<file path="src/rtl/rca4_sum_accumulator_if.sv">
// Handshake/bus bundle between the ripple-carry adder stage, the block accumulator
// and its downstream result consumer.
interface rca4_sum_accumulator_if #(
  parameter int unsigned ACC_W = 16,
  parameter int unsigned CNT_W = 8
);
  logic             clear;
  logic             in_valid;
  logic             in_ready;
  logic [3:0]       sum_in;
  logic             co_in;
  logic [CNT_W-1:0] block_len;
  logic             out_valid;
  logic             out_ready;
  logic [ACC_W-1:0] out_sum;
  logic [CNT_W-1:0] out_count;
  logic             out_ovf;
  logic             busy;

  // Upstream adder / downstream consumer side
  modport master (
    output clear, in_valid, sum_in, co_in, block_len, out_ready,
    input  in_ready, out_valid, out_sum, out_count, out_ovf, busy
  );

  // Accumulator side
  modport slave (
    input  clear, in_valid, sum_in, co_in, block_len, out_ready,
    output in_ready, out_valid, out_sum, out_count, out_ovf, busy
  );
endinterface

</file>
<file path="src/rtl/rca4_sum_accumulator.sv">
// Accumulates a programmable-length block of 5-bit adder results {co, sum} into a
// saturating running total and presents it with a valid/ready handshake.
module rca4_sum_accumulator #(
  parameter int unsigned ACC_W = 16,
  parameter int unsigned CNT_W = 8
) (
  input  logic                 clk,
  input  logic                 rst_n,
  rca4_sum_accumulator_if.slave bus
);

  localparam int unsigned SUM_W = ACC_W + 1;

  typedef enum logic [1:0] {
    IDLE  = 2'd0,
    ACCUM = 2'd1,
    HOLD  = 2'd2
  } state_e;

  state_e           state_q, state_d;
  logic [ACC_W-1:0] acc_q, acc_d;
  logic [CNT_W-1:0] cnt_q, cnt_d;
  logic [CNT_W-1:0] len_q, len_d;
  logic             ovf_q, ovf_d;

  logic [ACC_W-1:0] out_sum_q, out_sum_d;
  logic [CNT_W-1:0] out_count_q, out_count_d;
  logic             out_ovf_q, out_ovf_d;
  logic             in_ready_q, in_ready_d;
  logic             out_valid_q, out_valid_d;
  logic             busy_q, busy_d;

  logic             accept;
  logic [SUM_W-1:0] sample;
  logic [SUM_W-1:0] sum_ext;
  logic [CNT_W-1:0] len_eff;
  logic [CNT_W-1:0] cnt_inc;

  // Sample, widened add and length helpers
  assign accept  = bus.in_valid & in_ready_q;
  assign sample  = SUM_W'({bus.co_in, bus.sum_in});
  assign sum_ext = SUM_W'(acc_q) + sample;
  assign len_eff = (bus.block_len == '0) ? CNT_W'(1) : bus.block_len;
  assign cnt_inc = cnt_q + CNT_W'(1);

  // State and datapath registers
  always_ff @(posedge clk or negedge rst_n) begin
    if (!rst_n) begin
      state_q     <= IDLE;
      acc_q       <= '0;
      cnt_q       <= '0;
      len_q       <= CNT_W'(1);
      ovf_q       <= 1'b0;
      out_sum_q   <= '0;
      out_count_q <= '0;
      out_ovf_q   <= 1'b0;
      in_ready_q  <= 1'b1;
      out_valid_q <= 1'b0;
      busy_q      <= 1'b0;
    end else begin
      state_q     <= state_d;
      acc_q       <= acc_d;
      cnt_q       <= cnt_d;
      len_q       <= len_d;
      ovf_q       <= ovf_d;
      out_sum_q   <= out_sum_d;
      out_count_q <= out_count_d;
      out_ovf_q   <= out_ovf_d;
      in_ready_q  <= in_ready_d;
      out_valid_q <= out_valid_d;
      busy_q      <= busy_d;
    end
  end

  // Next-state, accumulate and result-capture logic
  always_comb begin
    state_d     = state_q;
    acc_d       = acc_q;
    cnt_d       = cnt_q;
    len_d       = len_q;
    ovf_d       = ovf_q;
    out_sum_d   = out_sum_q;
    out_count_d = out_count_q;
    out_ovf_d   = out_ovf_q;

    unique case (state_q)
      IDLE: begin
        if (accept) begin
          len_d = len_eff;
          acc_d = ACC_W'(sample);
          cnt_d = CNT_W'(1);
          ovf_d = 1'b0;
          if (len_eff == CNT_W'(1)) begin
            state_d     = HOLD;
            out_sum_d   = ACC_W'(sample);
            out_count_d = CNT_W'(1);
            out_ovf_d   = 1'b0;
          end else begin
            state_d = ACCUM;
          end
        end
      end

      ACCUM: begin
        if (accept) begin
          // Carry out of the ACC_W-bit field means the total saturates
          if (sum_ext[ACC_W]) begin
            acc_d = '1;
            ovf_d = 1'b1;
          end else begin
            acc_d = sum_ext[ACC_W-1:0];
          end
          cnt_d = cnt_inc;
          if (cnt_inc == len_q) begin
            state_d     = HOLD;
            out_sum_d   = acc_d;
            out_count_d = cnt_inc;
            out_ovf_d   = ovf_d;
          end
        end
      end

      HOLD: begin
        if (bus.out_ready) begin
          state_d = IDLE;
        end
      end

      default: begin
        state_d = IDLE;
      end
    endcase

    // Abort wins over accept and handshake; published results are kept
    if (bus.clear) begin
      state_d     = IDLE;
      acc_d       = '0;
      cnt_d       = '0;
      ovf_d       = 1'b0;
      len_d       = len_q;
      out_sum_d   = out_sum_q;
      out_count_d = out_count_q;
      out_ovf_d   = out_ovf_q;
    end

    in_ready_d  = (state_d != HOLD);
    out_valid_d = (state_d == HOLD);
    busy_d      = (state_d != IDLE);
  end

  assign bus.in_ready  = in_ready_q;
  assign bus.out_valid = out_valid_q;
  assign bus.out_sum   = out_sum_q;
  assign bus.out_count = out_count_q;
  assign bus.out_ovf   = out_ovf_q;
  assign bus.busy      = busy_q;

endmodule
</file>
<file path="src/flat_wrapper.sv">
// flat-port wrapper written by rule: the top's interface ports become plain ports
module rca4_sum_accumulator_flat 
#(
  parameter int unsigned ACC_W = 16,
  parameter int unsigned CNT_W = 8
)
  (clk, rst_n, bus_clear, bus_in_valid, bus_sum_in, bus_co_in, bus_block_len, bus_out_ready, bus_in_ready, bus_out_valid, bus_out_sum, bus_out_count, bus_out_ovf, bus_busy);
  rca4_sum_accumulator_if #(.ACC_W(ACC_W), .CNT_W(CNT_W)) bus_i ();
  input  logic clk;
  input  logic rst_n;
  input wire logic [$bits(bus_i.clear)-1:0] bus_clear;
  input wire logic [$bits(bus_i.in_valid)-1:0] bus_in_valid;
  input wire logic [$bits(bus_i.sum_in)-1:0] bus_sum_in;
  input wire logic [$bits(bus_i.co_in)-1:0] bus_co_in;
  input wire logic [$bits(bus_i.block_len)-1:0] bus_block_len;
  input wire logic [$bits(bus_i.out_ready)-1:0] bus_out_ready;
  output wire logic [$bits(bus_i.in_ready)-1:0] bus_in_ready;
  output wire logic [$bits(bus_i.out_valid)-1:0] bus_out_valid;
  output wire logic [$bits(bus_i.out_sum)-1:0] bus_out_sum;
  output wire logic [$bits(bus_i.out_count)-1:0] bus_out_count;
  output wire logic [$bits(bus_i.out_ovf)-1:0] bus_out_ovf;
  output wire logic [$bits(bus_i.busy)-1:0] bus_busy;
  assign bus_i.clear = bus_clear;
  assign bus_i.in_valid = bus_in_valid;
  assign bus_i.sum_in = bus_sum_in;
  assign bus_i.co_in = bus_co_in;
  assign bus_i.block_len = bus_block_len;
  assign bus_i.out_ready = bus_out_ready;
  assign bus_in_ready = bus_i.in_ready;
  assign bus_out_valid = bus_i.out_valid;
  assign bus_out_sum = bus_i.out_sum;
  assign bus_out_count = bus_i.out_count;
  assign bus_out_ovf = bus_i.out_ovf;
  assign bus_busy = bus_i.busy;
  rca4_sum_accumulator #(.ACC_W(ACC_W), .CNT_W(CNT_W)) u_core (.clk(clk), .rst_n(rst_n), .bus(bus_i));
endmodule
</file>
<file path="config.mk">
export PLATFORM = asap7
export DESIGN_NAME = rca4_sum_accumulator_flat
export DESIGN_NICKNAME = d
export VERILOG_FILES = /design/src/rtl/rca4_sum_accumulator_if.sv /design/src/rtl/rca4_sum_accumulator.sv /design/src/flat_wrapper.sv
export SDC_FILE = /design/constraint.sdc
export NUM_CORES = 1
export LEC_CHECK = 0
export ABC_CLOCK_PERIOD_IN_PS = 1140
export BUFFER_PORTS_ARGS = -buffer_cell BUFx2_ASAP7_75t_R
export CORE_ASPECT_RATIO = 1.25
export CORE_MARGIN = 1.2
export CORE_UTILIZATION = 35
export CORNER = TC
export CTS_CLUSTER_SIZE = 30
export DETAILED_ROUTE_END_ITERATION = 7
export GPL_TIMING_DRIVEN = 0
export PLACE_DENSITY = 0.53
export RECOVER_POWER = 100
export SYNTH_ARGS = -nofsm -noshare
export SYNTH_HDL_FRONTEND = slang
export SYNTH_SLANG_ARGS = --single-unit
</file>
<file path="constraint.sdc">
# times in ps, capacitances in fF
create_clock -name clk -period 1140 [get_ports clk]
set_input_delay 114 -clock clk [delete_from_list [all_inputs] [get_ports clk]]
set_output_delay 114 -clock clk [all_outputs]
set_load 2 [all_outputs]
</file>
==> summary.log, run 1 <==
qor: yosys.yosys_most_used_dff DFFASRHQNx1_ASAP7_75t_R
qor: floorplanning.placeableCoreArea 153.9 sq um
qor: global_routing.globalRouteTotalUtil 6.845%
qor: timing.finalCritPeriodShare 36.94%
qor: power.vdd_drop_max 0.6979 mV
qor: power.power.static_leakage 46.91 nW
qor: setup_path.worstReg2RegStart u_core.cnt_q[3]$_DFFE_PN0P_
qor: global_routing.global_route_wire_length_before_repair 1915 um
qor: yosys.post_synth_inst_count 387
qor: place.detailedPlacementHpwl 912.3 um
qor: timing.finalWorstPathRequiredPeriod 421.1 ps
qor: timing.postLayoutSetupSlackWorst 718.9 ps
qor: floorplanning.die_area 224.9 sq um
qor: setup_path.crit_top_cell OR5x1_ASAP7_75t_R
qor: yosys.number_of_synthesized_register_bits 62
qor: yosys.synth_warnings 1
qor: floorplanning.die_h 16.47 um
qor: place.post-place-ws 723.2 ps
qor: floorplanning.die-width 13.65 um
qor: setup_path.rrSetupSlack 719 ps
qor: cts.cts_buffer_depth 2
qor: routing.ant_nets 0
qor: cts.cts.sink_count 62
qor: timing.worst-slew-pin-transition 126.5 ps
qor: setup_path.cp_cell_instances OR5x1 -> XNOR2x1 -> XOR2x2 -> OR5x1 -> OA31x2 -> BUFx2 -> AND2x2 -> AOI21x1
qor: final_layout.layout-drive-gt1-share 32.94%
qor: job.maxCapViolations 0
qor: routing.drt_iter0_markers 80
qor: cts.post_cts_resized 0
qor: floorplanning.core.rowCount 51
qor: routing.m2Wirelength 490 um
qor: cts.tritoncts built
qor: run_status.status finished clean
qor: global_routing.grt_start_max_net_pins 63
qor: setup_path.worst_setup_path_end_kind register
qor: cts.path_clk_slew 23 ps
qor: setup_path.setup.worst_path.start_class register
qor: routing.routed-wl-m3 616 um
qor: yosys.synthesis.area 55.42 sq um
qor: timing.relative_slew_margins 60.47%
qor: yosys.synth_top_cell_by_area DFFASRHQNx1_ASAP7_75t_R
qor: cts.cts-buffers-inserted 9
qor: floorplanning.initial_utilization 36.00%
qor: power.powerDensity 2205 mW/mm^2
qor: place.dpl_cell_area 64.27 sq um
qor: setup_path.crit_path_largest_cell_delay 79 ps
qor: routing.detail_route.wirelength 1223 um
qor: final_layout.insertedDiodeCount 0
qor: final_layout.n_fill_cell 824
qor: setup_path.rr_endpoint u_core.bus.out_sum[12]$_DFFE_PN0P_
qor: routing.wl_per_cell 1.998 um
qor: yosys.synth_top_cells_by_area DFFASRHQNx1_ASAP7_75t_R (42%), OA21x2_ASAP7_75t_R (4.8%), XNOR2x2_ASAP7_75t_R (4.6%), AO21x1_ASAP7_75t_R (4.1%), INVx1_ASAP7_75t_R (4.1%)
qor: floorplanning.boundaryPins 46
qor: yosys.synth.top_cell.area_share 42.41%
qor: timing.drv_slew 0
qor: setup_path.path_class register to register
qor: setup_path.cp.arrival 465 ps
qor: setup_path.timing.reg2reg.worst_path_depth 8
qor: min_path.worst_hold_path_type input port to async pin
qor: routing.wl_m4 85 um
qor: yosys.seq_area_frac_synth 42.41%
qor: routing.drt_pass1_iterations 6
qor: place.globalplace.congestion 0.5736
qor: cts.cts.repair_timing.setup_buffer_count 0
qor: cts.cts-htree-levels 3
qor: yosys.synthesis.area_per_instance 0.1432 sq um
qor: routing.post-route-drc-count 0
qor: final_layout.synthToLayoutAreaGrowth 19.73%
qor: final_layout.final_area 66.35 sq um
qor: setup_path.timing.critical_path.slowest_stage_cell DFFASRHQNx1_ASAP7_75t_R
qor: timing.hold_viol_final 0
qor: cts.cts_root_buffer BUFx4_ASAP7_75t_R
qor: setup_path.critical_path_peak_fanout 10
qor: cts.worstSkewPairLatency 62 ps
qor: yosys.synthDistinctLibCells 39
qor: routing.vias_per_cell 6.556
qor: routing.vias 4,012
qor: timing.tns 0 ps
qor: timing.fmax 2.375 GHz
qor: timing.rsz0062_at_grt no
qor: setup_path.worstPathRequired 1184 ps
qor: global_routing.grt_overflow_total 0
qor: yosys.asyncSetResetFlopFracSynth 100.0%
qor: global_routing.via_count_of_the_first_global_routing_pass 3,752
qor: place.port_buffers 44
qor: timing.clock_skew 3.875 ps
qor: final_layout.nNetsFinal 524
qor: cts.cts_hold_repair.buffers 0
qor: timing.final_setup_viols 0
cells in the final DEF (no fill, tap or decap), types with 4 or more instances in the layout:
| cell | n |
|---|---|
| OAI21x1_ASAP7_75t_R | 15 |
| AOI21x1_ASAP7_75t_R | 10 |
| OA211x2_ASAP7_75t_R | 4 |
| DFFASRHQNx1_ASAP7_75t_R | 62 |
| AND2x2_ASAP7_75t_R | 18 |
| AND4x1_ASAP7_75t_R | 6 |
| OR4x1_ASAP7_75t_R | 10 |
| XOR2x2_ASAP7_75t_R | 5 |
| BUFx4_ASAP7_75t_R | 9 |
| NAND2x1_ASAP7_75t_R | 24 |
| AO221x1_ASAP7_75t_R | 6 |
| AO32x1_ASAP7_75t_R | 6 |
| NOR2x1_ASAP7_75t_R | 12 |
| OR2x2_ASAP7_75t_R | 7 |
| AO22x1_ASAP7_75t_R | 6 |
| OA21x2_ASAP7_75t_R | 26 |
| AO21x1_ASAP7_75t_R | 26 |
| OR3x1_ASAP7_75t_R | 15 |
| INVx1_ASAP7_75t_R | 52 |
| XNOR2x2_ASAP7_75t_R | 16 |
| BUFx2_ASAP7_75t_R | 65 |
| AND3x1_ASAP7_75t_R | 9 |
| OAI22x1_ASAP7_75t_R | 9 |
| TIEHIx1_ASAP7_75t_R | 62 |
worst max path at each step:
| stage | cells after the start | slack (ps) | to | startpoint |
|---|---|---|---|---|
| floorplan | 8 | 749 | u_core.bus.out_sum[11]$_DFFE_PN0P_ | u_core.cnt_q[1]$_DFFE_PN0P_ |
| global placement | 7 | 724 | u_core.bus.out_sum[11]$_DFFE_PN0P_ | u_core.cnt_q[3]$_DFFE_PN0P_ |
| detailed placement | 7 | 723 | u_core.bus.out_sum[11]$_DFFE_PN0P_ | u_core.cnt_q[3]$_DFFE_PN0P_ |
| CTS | 8 | 721 | u_core.bus.out_sum[6]$_DFFE_PN0P_ | u_core.cnt_q[3]$_DFFE_PN0P_ |
| global route | 8 | 708 | u_core.bus.out_sum[12]$_DFFE_PN0P_ | u_core.cnt_q[3]$_DFFE_PN0P_ |
| finish | 8 | 719 | u_core.bus.out_sum[12]$_DFFE_PN0P_ | u_core.cnt_q[3]$_DFFE_PN0P_ |
routing by layer:
layer | track usage, % | share of wire (%) | vias to the layer above
M1 | - | - | 1508
M2 | 15.59 | 40 | 2275
M3 | 14.06 | 50 | 191
M4 | 1.784 | 7.0 | 38
M5 | 1.872 | 2.5 | 0
M6 | 0 | 0 | 0
M7 | 0 | 0 | -
Yosys cell counts (6+ instances only):
cell type	count
AND2x2_ASAP7_75t_R	18
OAI21x1_ASAP7_75t_R	15
AO22x1_ASAP7_75t_R	6
OR2x2_ASAP7_75t_R	7
AND4x1_ASAP7_75t_R	6
AO21x1_ASAP7_75t_R	26
BUFx2_ASAP7_75t_R	18
OR4x1_ASAP7_75t_R	9
XNOR2x2_ASAP7_75t_R	16
AND3x1_ASAP7_75t_R	9
OAI22x1_ASAP7_75t_R	9
AOI21x1_ASAP7_75t_R	10
DFFASRHQNx1_ASAP7_75t_R	62
NAND2x1_ASAP7_75t_R	24
NOR2x1_ASAP7_75t_R	12
INVx1_ASAP7_75t_R	52
AO32x1_ASAP7_75t_R	6
AO221x1_ASAP7_75t_R	6
OA21x2_ASAP7_75t_R	26
OR3x1_ASAP7_75t_R	15
area by class of cell:
| class | instances | area [sq um] | share of cell area (%) |
|---|---|---|---|
| Clock buffer | 13 | 1.706 | 2.571 |
| Inverter | 52 | 2.274 | 3.428 |
| Sequential cell | 62 | 23.50 | 35.42 |
| Timing Repair Buffer | 46 | 3.353 | 5.054 |
| Clock inverter | 3 | 0.2624 | 0.3955 |
| Tap cell | 102 | 2.974 | 4.483 |
| Buffer | 20 | 1.531 | 2.307 |
| Multi-Input combinational cell | 252 | 28.04 | 42.25 |
| Tie cell | 62 | 2.712 | 4.087 |
stage by stage:
| stage | hold slack [ps] | std cells | util (%) | power (W) |
|---|---|---|---|---|
| final | 55.11 | 612 | 43.11 | 0.0001463 |
| after CTS | 56.59 | 610 | 43.03 | 0.0001471 |
| after global routing | 54.83 | 612 | 43.11 | 0.0001516 |
| after detailed placement | 57.26 | 594 | 41.75 | 0.00009305 |
| after global placement | 56.91 | 594 | 41.75 | 0.00009275 |
| after floorplan | 54.75 | 448 | - | 0.00008437 |
where the power goes:
part	switching [W]	internal [W]	total [W]
logic	0.0000208	0.0000190	0.0000398
registers	0.00000375	0.0000481	0.0000518
clock network	0.0000254	0.0000292	0.0000546
total	0.0000500	0.0000963	0.000146
cell families (layout without fill, tap and decap cells):
group / after synthesis / in the layout / share of synthesized area (%)
AOI/OAI and AO/OA: 119 / 119 / 25.36
xor gates and xnor gates: 22 / 22 / 6.393
adders and majority gates: 4 / 4 / 1.079
buffers and inverters: 72 / 134 / 6.893
DFF: 62 / 62 / 42.41
other: 1 / 62 / 0.07893
and+or+nand+nor: 107 / 107 / 17.78
state kept, by name (all words and copies together) (netlist names):
| register | count |
|---|---|
| u_core.bus.out_count | 8 |
| u_core.cnt_q | 8 |
| u_core.state_q | 1 |
| u_core.bus.in_ready | 1 |
| u_core.bus.out_sum | 16 |
| u_core.bus.busy | 1 |
| u_core.len_q | 8 |
| u_core.acc_q | 16 |
| u_core.bus.out_ovf | 1 |
| u_core.bus.out_valid | 1 |
| u_core.ovf_q | 1 |
worst max-delay path, delay by kind of cell (launching register included):
family	cells	cell delay, ps
buffers and inverters	1	40
DFF	1	79
and+or+nand+nor	3	157
AOI/OAI and AO/OA	2	46
xor gates and xnor gates	2	74
Note: power is estimated with default switching activity, not from simulation.
==> run 2: changes to the inputs <==
ABC_CLOCK_PERIOD_IN_PS = 431   (was 1140)
clock period = 431 ps   (was 1140 ps; I/O delays follow)
==> summary.log, run 2 (synthesis gave the netlist of run 1 again) <==
qor: final_layout.insertedDiodeCount 0
qor: place.port_buffers 44
qor: global_routing.via_count_of_the_first_global_routing_pass 3,752
qor: timing.hold_ws -0.7007 ps
qor: routing.m2Wirelength 491 um
qor: final_layout.final_cell_count_no_fill 617
qor: final_layout.multi_input_comb_area 28.05 sq um
qor: cts.tritoncts built
qor: cts.cts-buffers-inserted 9
qor: routing.detail_route.wirelength 1226 um
qor: routing.routed-wl-m3 616 um
qor: job.maxCapViolations 0
qor: timing.drv_slew 0
qor: setup_path.crit_top_cell OR5x1_ASAP7_75t_R
qor: final_layout.most_frequent_cells_in_the_layout BUFx2_ASAP7_75t_R (69), DFFASRHQNx1_ASAP7_75t_R (62), TIEHIx1_ASAP7_75t_R (62)
qor: setup_path.rrSetupSlack 17 ps
qor: global_routing.m4_usage 1.784%
qor: floorplanning.boundaryPins 46
qor: floorplanning.die-width 13.65 um
qor: global_routing.global_route_wire_length_before_repair 1915 um
qor: global_routing.grt.m3_usage 14.06%
qor: routing.post-route-drc-count 0
qor: routing.drt_iter0_markers 66
qor: routing.drt_pass1_iterations 3
qor: place.dpl_cell_area 64.27 sq um
qor: min_path.worst_hold_path_type input port to async pin
qor: final_layout.synthToLayoutAreaGrowth 20.44%
qor: timing.rsz0062_at_grt no
qor: setup_path.cp.arrival 458 ps
qor: floorplanning.die_area 224.9 sq um
qor: cts.cts_root_buffer BUFx4_ASAP7_75t_R
qor: cts.worstSkewPairLatency 63 ps
qor: global_routing.grt.m2_usage 15.59%
qor: setup_path.setup.worst_path.start_class register
qor: setup_path.timing.critical_path.slowest_stage_cell DFFASRHQNx1_ASAP7_75t_R
qor: setup_path.worstReg2RegStart u_core.cnt_q[3]$_DFFE_PN0P_
qor: cts.cts_buffer_depth 2
qor: place.detailedPlacementHpwl 912.3 um
qor: setup_path.critical_path_peak_fanout 5
qor: timing.tns 0 ps
qor: final_layout.finish.utilization 43.36%
qor: cts.cts.repair_timing.setup_buffer_count 0
qor: floorplanning.initial_utilization 36.00%
qor: routing.vias 4,038
qor: timing.final_setup_viols 0
qor: power.powerDensity 5803 mW/mm^2
qor: routing.wl_per_cell 1.987 um
qor: setup_path.critical_path.top_delay_family simple AND/OR/NAND/NOR gates
qor: timing.fmax 2.416 GHz
qor: cts.cts.sink_count 62
qor: run_status.status finished with violations
qor: final_layout.layout-drive-gt1-share 33.79%
qor: global_routing.grt_start_max_net_pins 63
qor: setup_path.worstPathRequired 476 ps
qor: setup_path.cp_cell_instances OR5x1 -> XNOR2x1 -> XOR2x2 -> OR5x1 -> OR4x2 -> AO221x1 -> OAI21x1
qor: timing.clock_skew 4.062 ps
qor: power.power.static_leakage 47.33 nW
qor: final_layout.nNetsFinal 529
qor: final_layout.n_fill_cell 822
qor: power.vdd_drop_max 1.841 mV
qor: cts.path_clk_slew 23 ps
qor: place.placed_cell_count 594
qor: global_routing.grt_overflow_total 0
qor: setup_path.worst_setup_path_end_kind register
qor: setup_path.rr_endpoint u_core.bus.out_sum[11]$_DFFE_PN0P_
qor: floorplanning.placeableCoreArea 153.9 sq um
qor: routing.wl_m4 88 um
qor: routing.ant_nets 0
qor: final_layout.layout.cells.most_common BUFx2_ASAP7_75t_R
qor: floorplanning.core.rowCount 51
qor: setup_path.crit_path_largest_cell_delay 79 ps
qor: place.globalplace.congestion 0.5736
qor: routing.vias_per_cell 6.545
qor: cts.cts-htree-levels 3
qor: setup_path.cp_num_buf_inv 0
qor: global_routing.grt-busiest-layer M2
qor: setup_path.timing.reg2reg.worst_path_depth 7
qor: timing.finalCritPeriodShare 96.04%
qor: timing.hold_viol_final 1
qor: setup_path.path_class register to register
qor: final_layout.register_area 23.50 sq um
qor: run_status.failed_checks negative hold slack
qor: timing.finalWorstPathRequiredPeriod 413.9 ps
qor: floorplanning.die_h 16.47 um
qor: final_layout.final_area 66.75 sq um
qor: timing.relative_slew_margins 60.21%
qor: timing.worst-slew-pin-transition 127.3 ps
qor: global_routing.globalRouteTotalUtil 6.845%
## run 2: cell count changes in the layout (fill, tap and decap cells not counted), sizes merged
cell  delta
BUF      +5
## run 2: worst max-delay path by stage
stage | from | to | slack [ps] | depth (start not counted)
after floorplan | u_core.cnt_q[1]$_DFFE_PN0P_ | u_core.bus.out_sum[11]$_DFFE_PN0P_ | 40 | 8
after global placement | u_core.cnt_q[3]$_DFFE_PN0P_ | u_core.bus.out_sum[11]$_DFFE_PN0P_ | 15 | 7
after detailed placement | u_core.cnt_q[3]$_DFFE_PN0P_ | u_core.bus.out_sum[11]$_DFFE_PN0P_ | 14 | 7
after CTS | u_core.cnt_q[3]$_DFFE_PN0P_ | u_core.bus.out_sum[6]$_DFFE_PN0P_ | 12 | 8
after global routing | u_core.cnt_q[3]$_DFFE_PN0P_ | u_core.bus.out_sum[11]$_DFFE_PN0P_ | 7 | 7
final | u_core.cnt_q[3]$_DFFE_PN0P_ | u_core.bus.out_sum[11]$_DFFE_PN0P_ | 17 | 7
## run 2: per-stage QoR
stage	hold WS [ps]	setup WS, ps	power (W)
floorplan	16.43	40.27	0.0002231
global placement	56.91	14.56	0.0002452
detailed placement	57.26	14.15	0.0002461
CTS	1.035	11.54	0.0003889
global route	-0.6337	7.314	0.0004017
finish	-0.7007	17.07	0.0003874
## run 2: layout make-up
cell class,count,area share [%]
tie,62,4.063
clock inverter,3,0.3932
buffer,19,2.206
clock buffer,13,2.556
inverter,52,3.408
multi-input combinational,252,42.03
tap,102,4.456
sequential,62,35.21
timing repair buffer,52,5.679
## run 2: timing repair
action,4_1_cts,5_1_grt
hold buffers,0,6
endpoints found under the setup margin,0,1
hold endpoints to repair,0,20
gates resized for setup,0,0
## run 2: power by group
part / total, W / internal (W) / switching [W]
clock: 0.000144 / 0.0000773 / 0.0000668
sequential: 0.000137 / 0.000127 / 0.00000993
combinational: 0.000106 / 0.0000507 / 0.0000554
## run 2: routing by layer
metal	part of all wire, %	vias up
M3	50	202
M5	2.4	0
M1	-	1518
M2	40	2282
M7	0	-
M4	7.2	36
M6	0	0
==> run 3: changes to the inputs <==
ABC_CLOCK_PERIOD_IN_PS = 535   (was 431)
CTS_BUF_LIST = BUFx4_ASAP7_75t_R BUFx8_ASAP7_75t_R   (was not set)
clock period = 535 ps   (was 431 ps; I/O delays follow)
==> summary.log, run 3 (synthesis gave the netlist of run 1 again) <==
qor: final_layout.synthToLayoutAreaGrowth 19.07%
qor: routing.detail_route.wirelength 1227 um
qor: setup_path.setup.worst_path.start_class register
qor: floorplanning.core.rowCount 51
qor: cts.post_cts_resized 0
qor: setup_path.cp.arrival 464 ps
qor: global_routing.via_count_of_the_first_global_routing_pass 3,747
qor: routing.ant_nets 0
qor: timing.tns 0 ps
qor: timing.relative_slew_margins 60.00%
qor: cts.cts_buffer_depth 2
qor: final_layout.most_frequent_cells_in_the_layout BUFx2_ASAP7_75t_R (66), DFFASRHQNx1_ASAP7_75t_R (62), TIEHIx1_ASAP7_75t_R (62)
qor: final_layout.layout.cells.most_common BUFx2_ASAP7_75t_R
qor: cts.cts-buffers-inserted 9
qor: routing.post-route-drc-count 0
qor: cts.cts.sink_count 62
qor: timing.final_setup_viols 0
qor: job.maxCapViolations 0
qor: timing.worst-slew-pin-transition 128.0 ps
qor: timing.hold_viol_final 0
qor: min_path.worst_hold_path_type input port to async pin
qor: power.vdd_drop_max 1.481 mV
qor: final_layout.n_fill_cell 833
qor: global_routing.global_route_wire_length_before_repair 1915 um
qor: routing.wl_per_cell 2.002 um
qor: floorplanning.boundaryPins 46
qor: power.post_layout_total_power 0.0002900 W
qor: place.globalplace.congestion 0.5736
qor: global_routing.globalRouteTotalUtil 6.861%
qor: routing.routed-wl-m3 612 um
qor: setup_path.critical_path_peak_fanout 10
qor: setup_path.worst_setup_path_end_kind register
qor: routing.vias_per_cell 6.537
qor: floorplanning.initial_utilization 36.00%
qor: routing.m2Wirelength 493 um
qor: timing.finalWorstPathRequiredPeriod 420.5 ps
qor: timing.drv_slew 0
qor: setup_path.rr_endpoint u_core.bus.out_sum[12]$_DFFE_PN0P_
qor: power.powerDensity 4395 mW/mm^2
qor: final_layout.insertedDiodeCount 0
qor: cts.path_clk_slew 23 ps
qor: global_routing.grt_overflow_total 0
qor: floorplanning.die_area 224.9 sq um
qor: timing.finalCritPeriodShare 78.60%
qor: setup_path.rrSetupSlack 114 ps
qor: floorplanning.die_h 16.47 um
qor: setup_path.timing.reg2reg.worst_path_depth 8
qor: setup_path.worstReg2RegStart u_core.cnt_q[3]$_DFFE_PN0P_
qor: cts.worstSkewPairLatency 63 ps
qor: place.port_buffers 44
qor: cts.cts-htree-levels 3
qor: routing.dr.max_layer_used M5
qor: run_status.status finished clean
qor: power.power.static_leakage 46.21 nW
qor: timing.fmax 2.378 GHz
qor: cts.tritoncts built
qor: floorplanning.die-width 13.65 um
qor: setup_path.path_class register to register
qor: floorplanning.placeableCoreArea 153.9 sq um
qor: routing.vias 4,007
qor: setup_path.critPathLaunch u_core.cnt_q[3]$_DFFE_PN0P_
qor: cts.cts_root_buffer BUFx4_ASAP7_75t_R
qor: global_routing.grt_start_max_net_pins 63
qor: routing.drt_iter0_markers 86
qor: routing.wl_m4 88 um
qor: timing.rsz0062_at_grt no
qor: place.detailedPlacementHpwl 912.3 um
qor: final_layout.nNetsFinal 525
qor: routing.drt_pass1_iterations 3
qor: timing.clock_skew 4.125 ps
qor: final_layout.layout-drive-gt1-share 33.07%
qor: setup_path.worstPathRequired 579 ps
-- run 3: worst max path at each step --
stage	end	slack, ps	depth (start not counted)
floorplan	u_core.bus.out_sum[11]$_DFFE_PN0P_	144	8
global placement	u_core.bus.out_sum[11]$_DFFE_PN0P_	119	7
detailed placement	u_core.bus.out_sum[11]$_DFFE_PN0P_	118	7
CTS	u_core.bus.out_sum[6]$_DFFE_PN0P_	116	8
global route	u_core.bus.out_sum[12]$_DFFE_PN0P_	103	8
finish	u_core.bus.out_sum[12]$_DFFE_PN0P_	114	8
-- run 3: per-layer routing --
| metal | GRT usage, % | up-vias |
|---|---|---|
| M7 | 0 | - |
| M6 | 0 | 0 |
| M5 | 2.037 | 0 |
| M4 | 1.784 | 39 |
| M3 | 14.02 | 188 |
| M2 | 15.57 | 2270 |
| M1 | - | 1510 |
-- run 3: timing repair --
item	CTS	global route
hold buffers	0	1
hold endpoints to repair	0	4
setup buffers	0	0
-- run 3: power by group --
part	internal [W]	total (W)	switching, W
combinational	0.0000405	0.0000850	0.0000445
clock	0.0000404	0.0000946	0.0000542
sequential	0.000102	0.000110	0.00000800
-- run 3: worst max-delay path: stages, from the launching register on --
cell,delay (ps)
DFFASRHQNx1_ASAP7_75t_R,79
OR5x1_ASAP7_75t_R,69
XNOR2x1_ASAP7_75t_R,41
XOR2x2_ASAP7_75t_R,33
OR5x1_ASAP7_75t_R,56
OA31x2_ASAP7_75t_R,35
BUFx2_ASAP7_75t_R,40
AND2x2_ASAP7_75t_R,31
AOI21x1_ASAP7_75t_R,11
-- run 3: through the flow --
| step | utilization, % | instance area, sq um | hold slack [ps] | setup WS, ps | instances |
|---|---|---|---|---|---|
| final | 42.87 | 65.99 | 9.655 | 114.5 | 613 |
| after global placement | 41.75 | 64.27 | 56.91 | 118.6 | 594 |
| after detailed placement | 41.75 | 64.27 | 57.26 | 118.2 | 594 |
| after floorplan | - | 58.09 | 26.83 | 144.3 | 448 |
| after CTS | 42.75 | 65.80 | 11.17 | 115.6 | 610 |
| after global routing | 42.87 | 65.99 | 8.784 | 103.0 | 613 |
-- run 3: cell type report --
type	count	area [sq um]	area share [%]
tap	102	2.974	4.507
buffer	20	1.531	2.320
timing repair buffer	47	3.426	5.192
clock buffer	10	1.094	1.657
clock inverter	6	0.4374	0.6628
inverter	52	2.274	3.447
sequential	62	23.50	35.62
tie	62	2.712	4.110
multi-input combinational	252	28.04	42.49
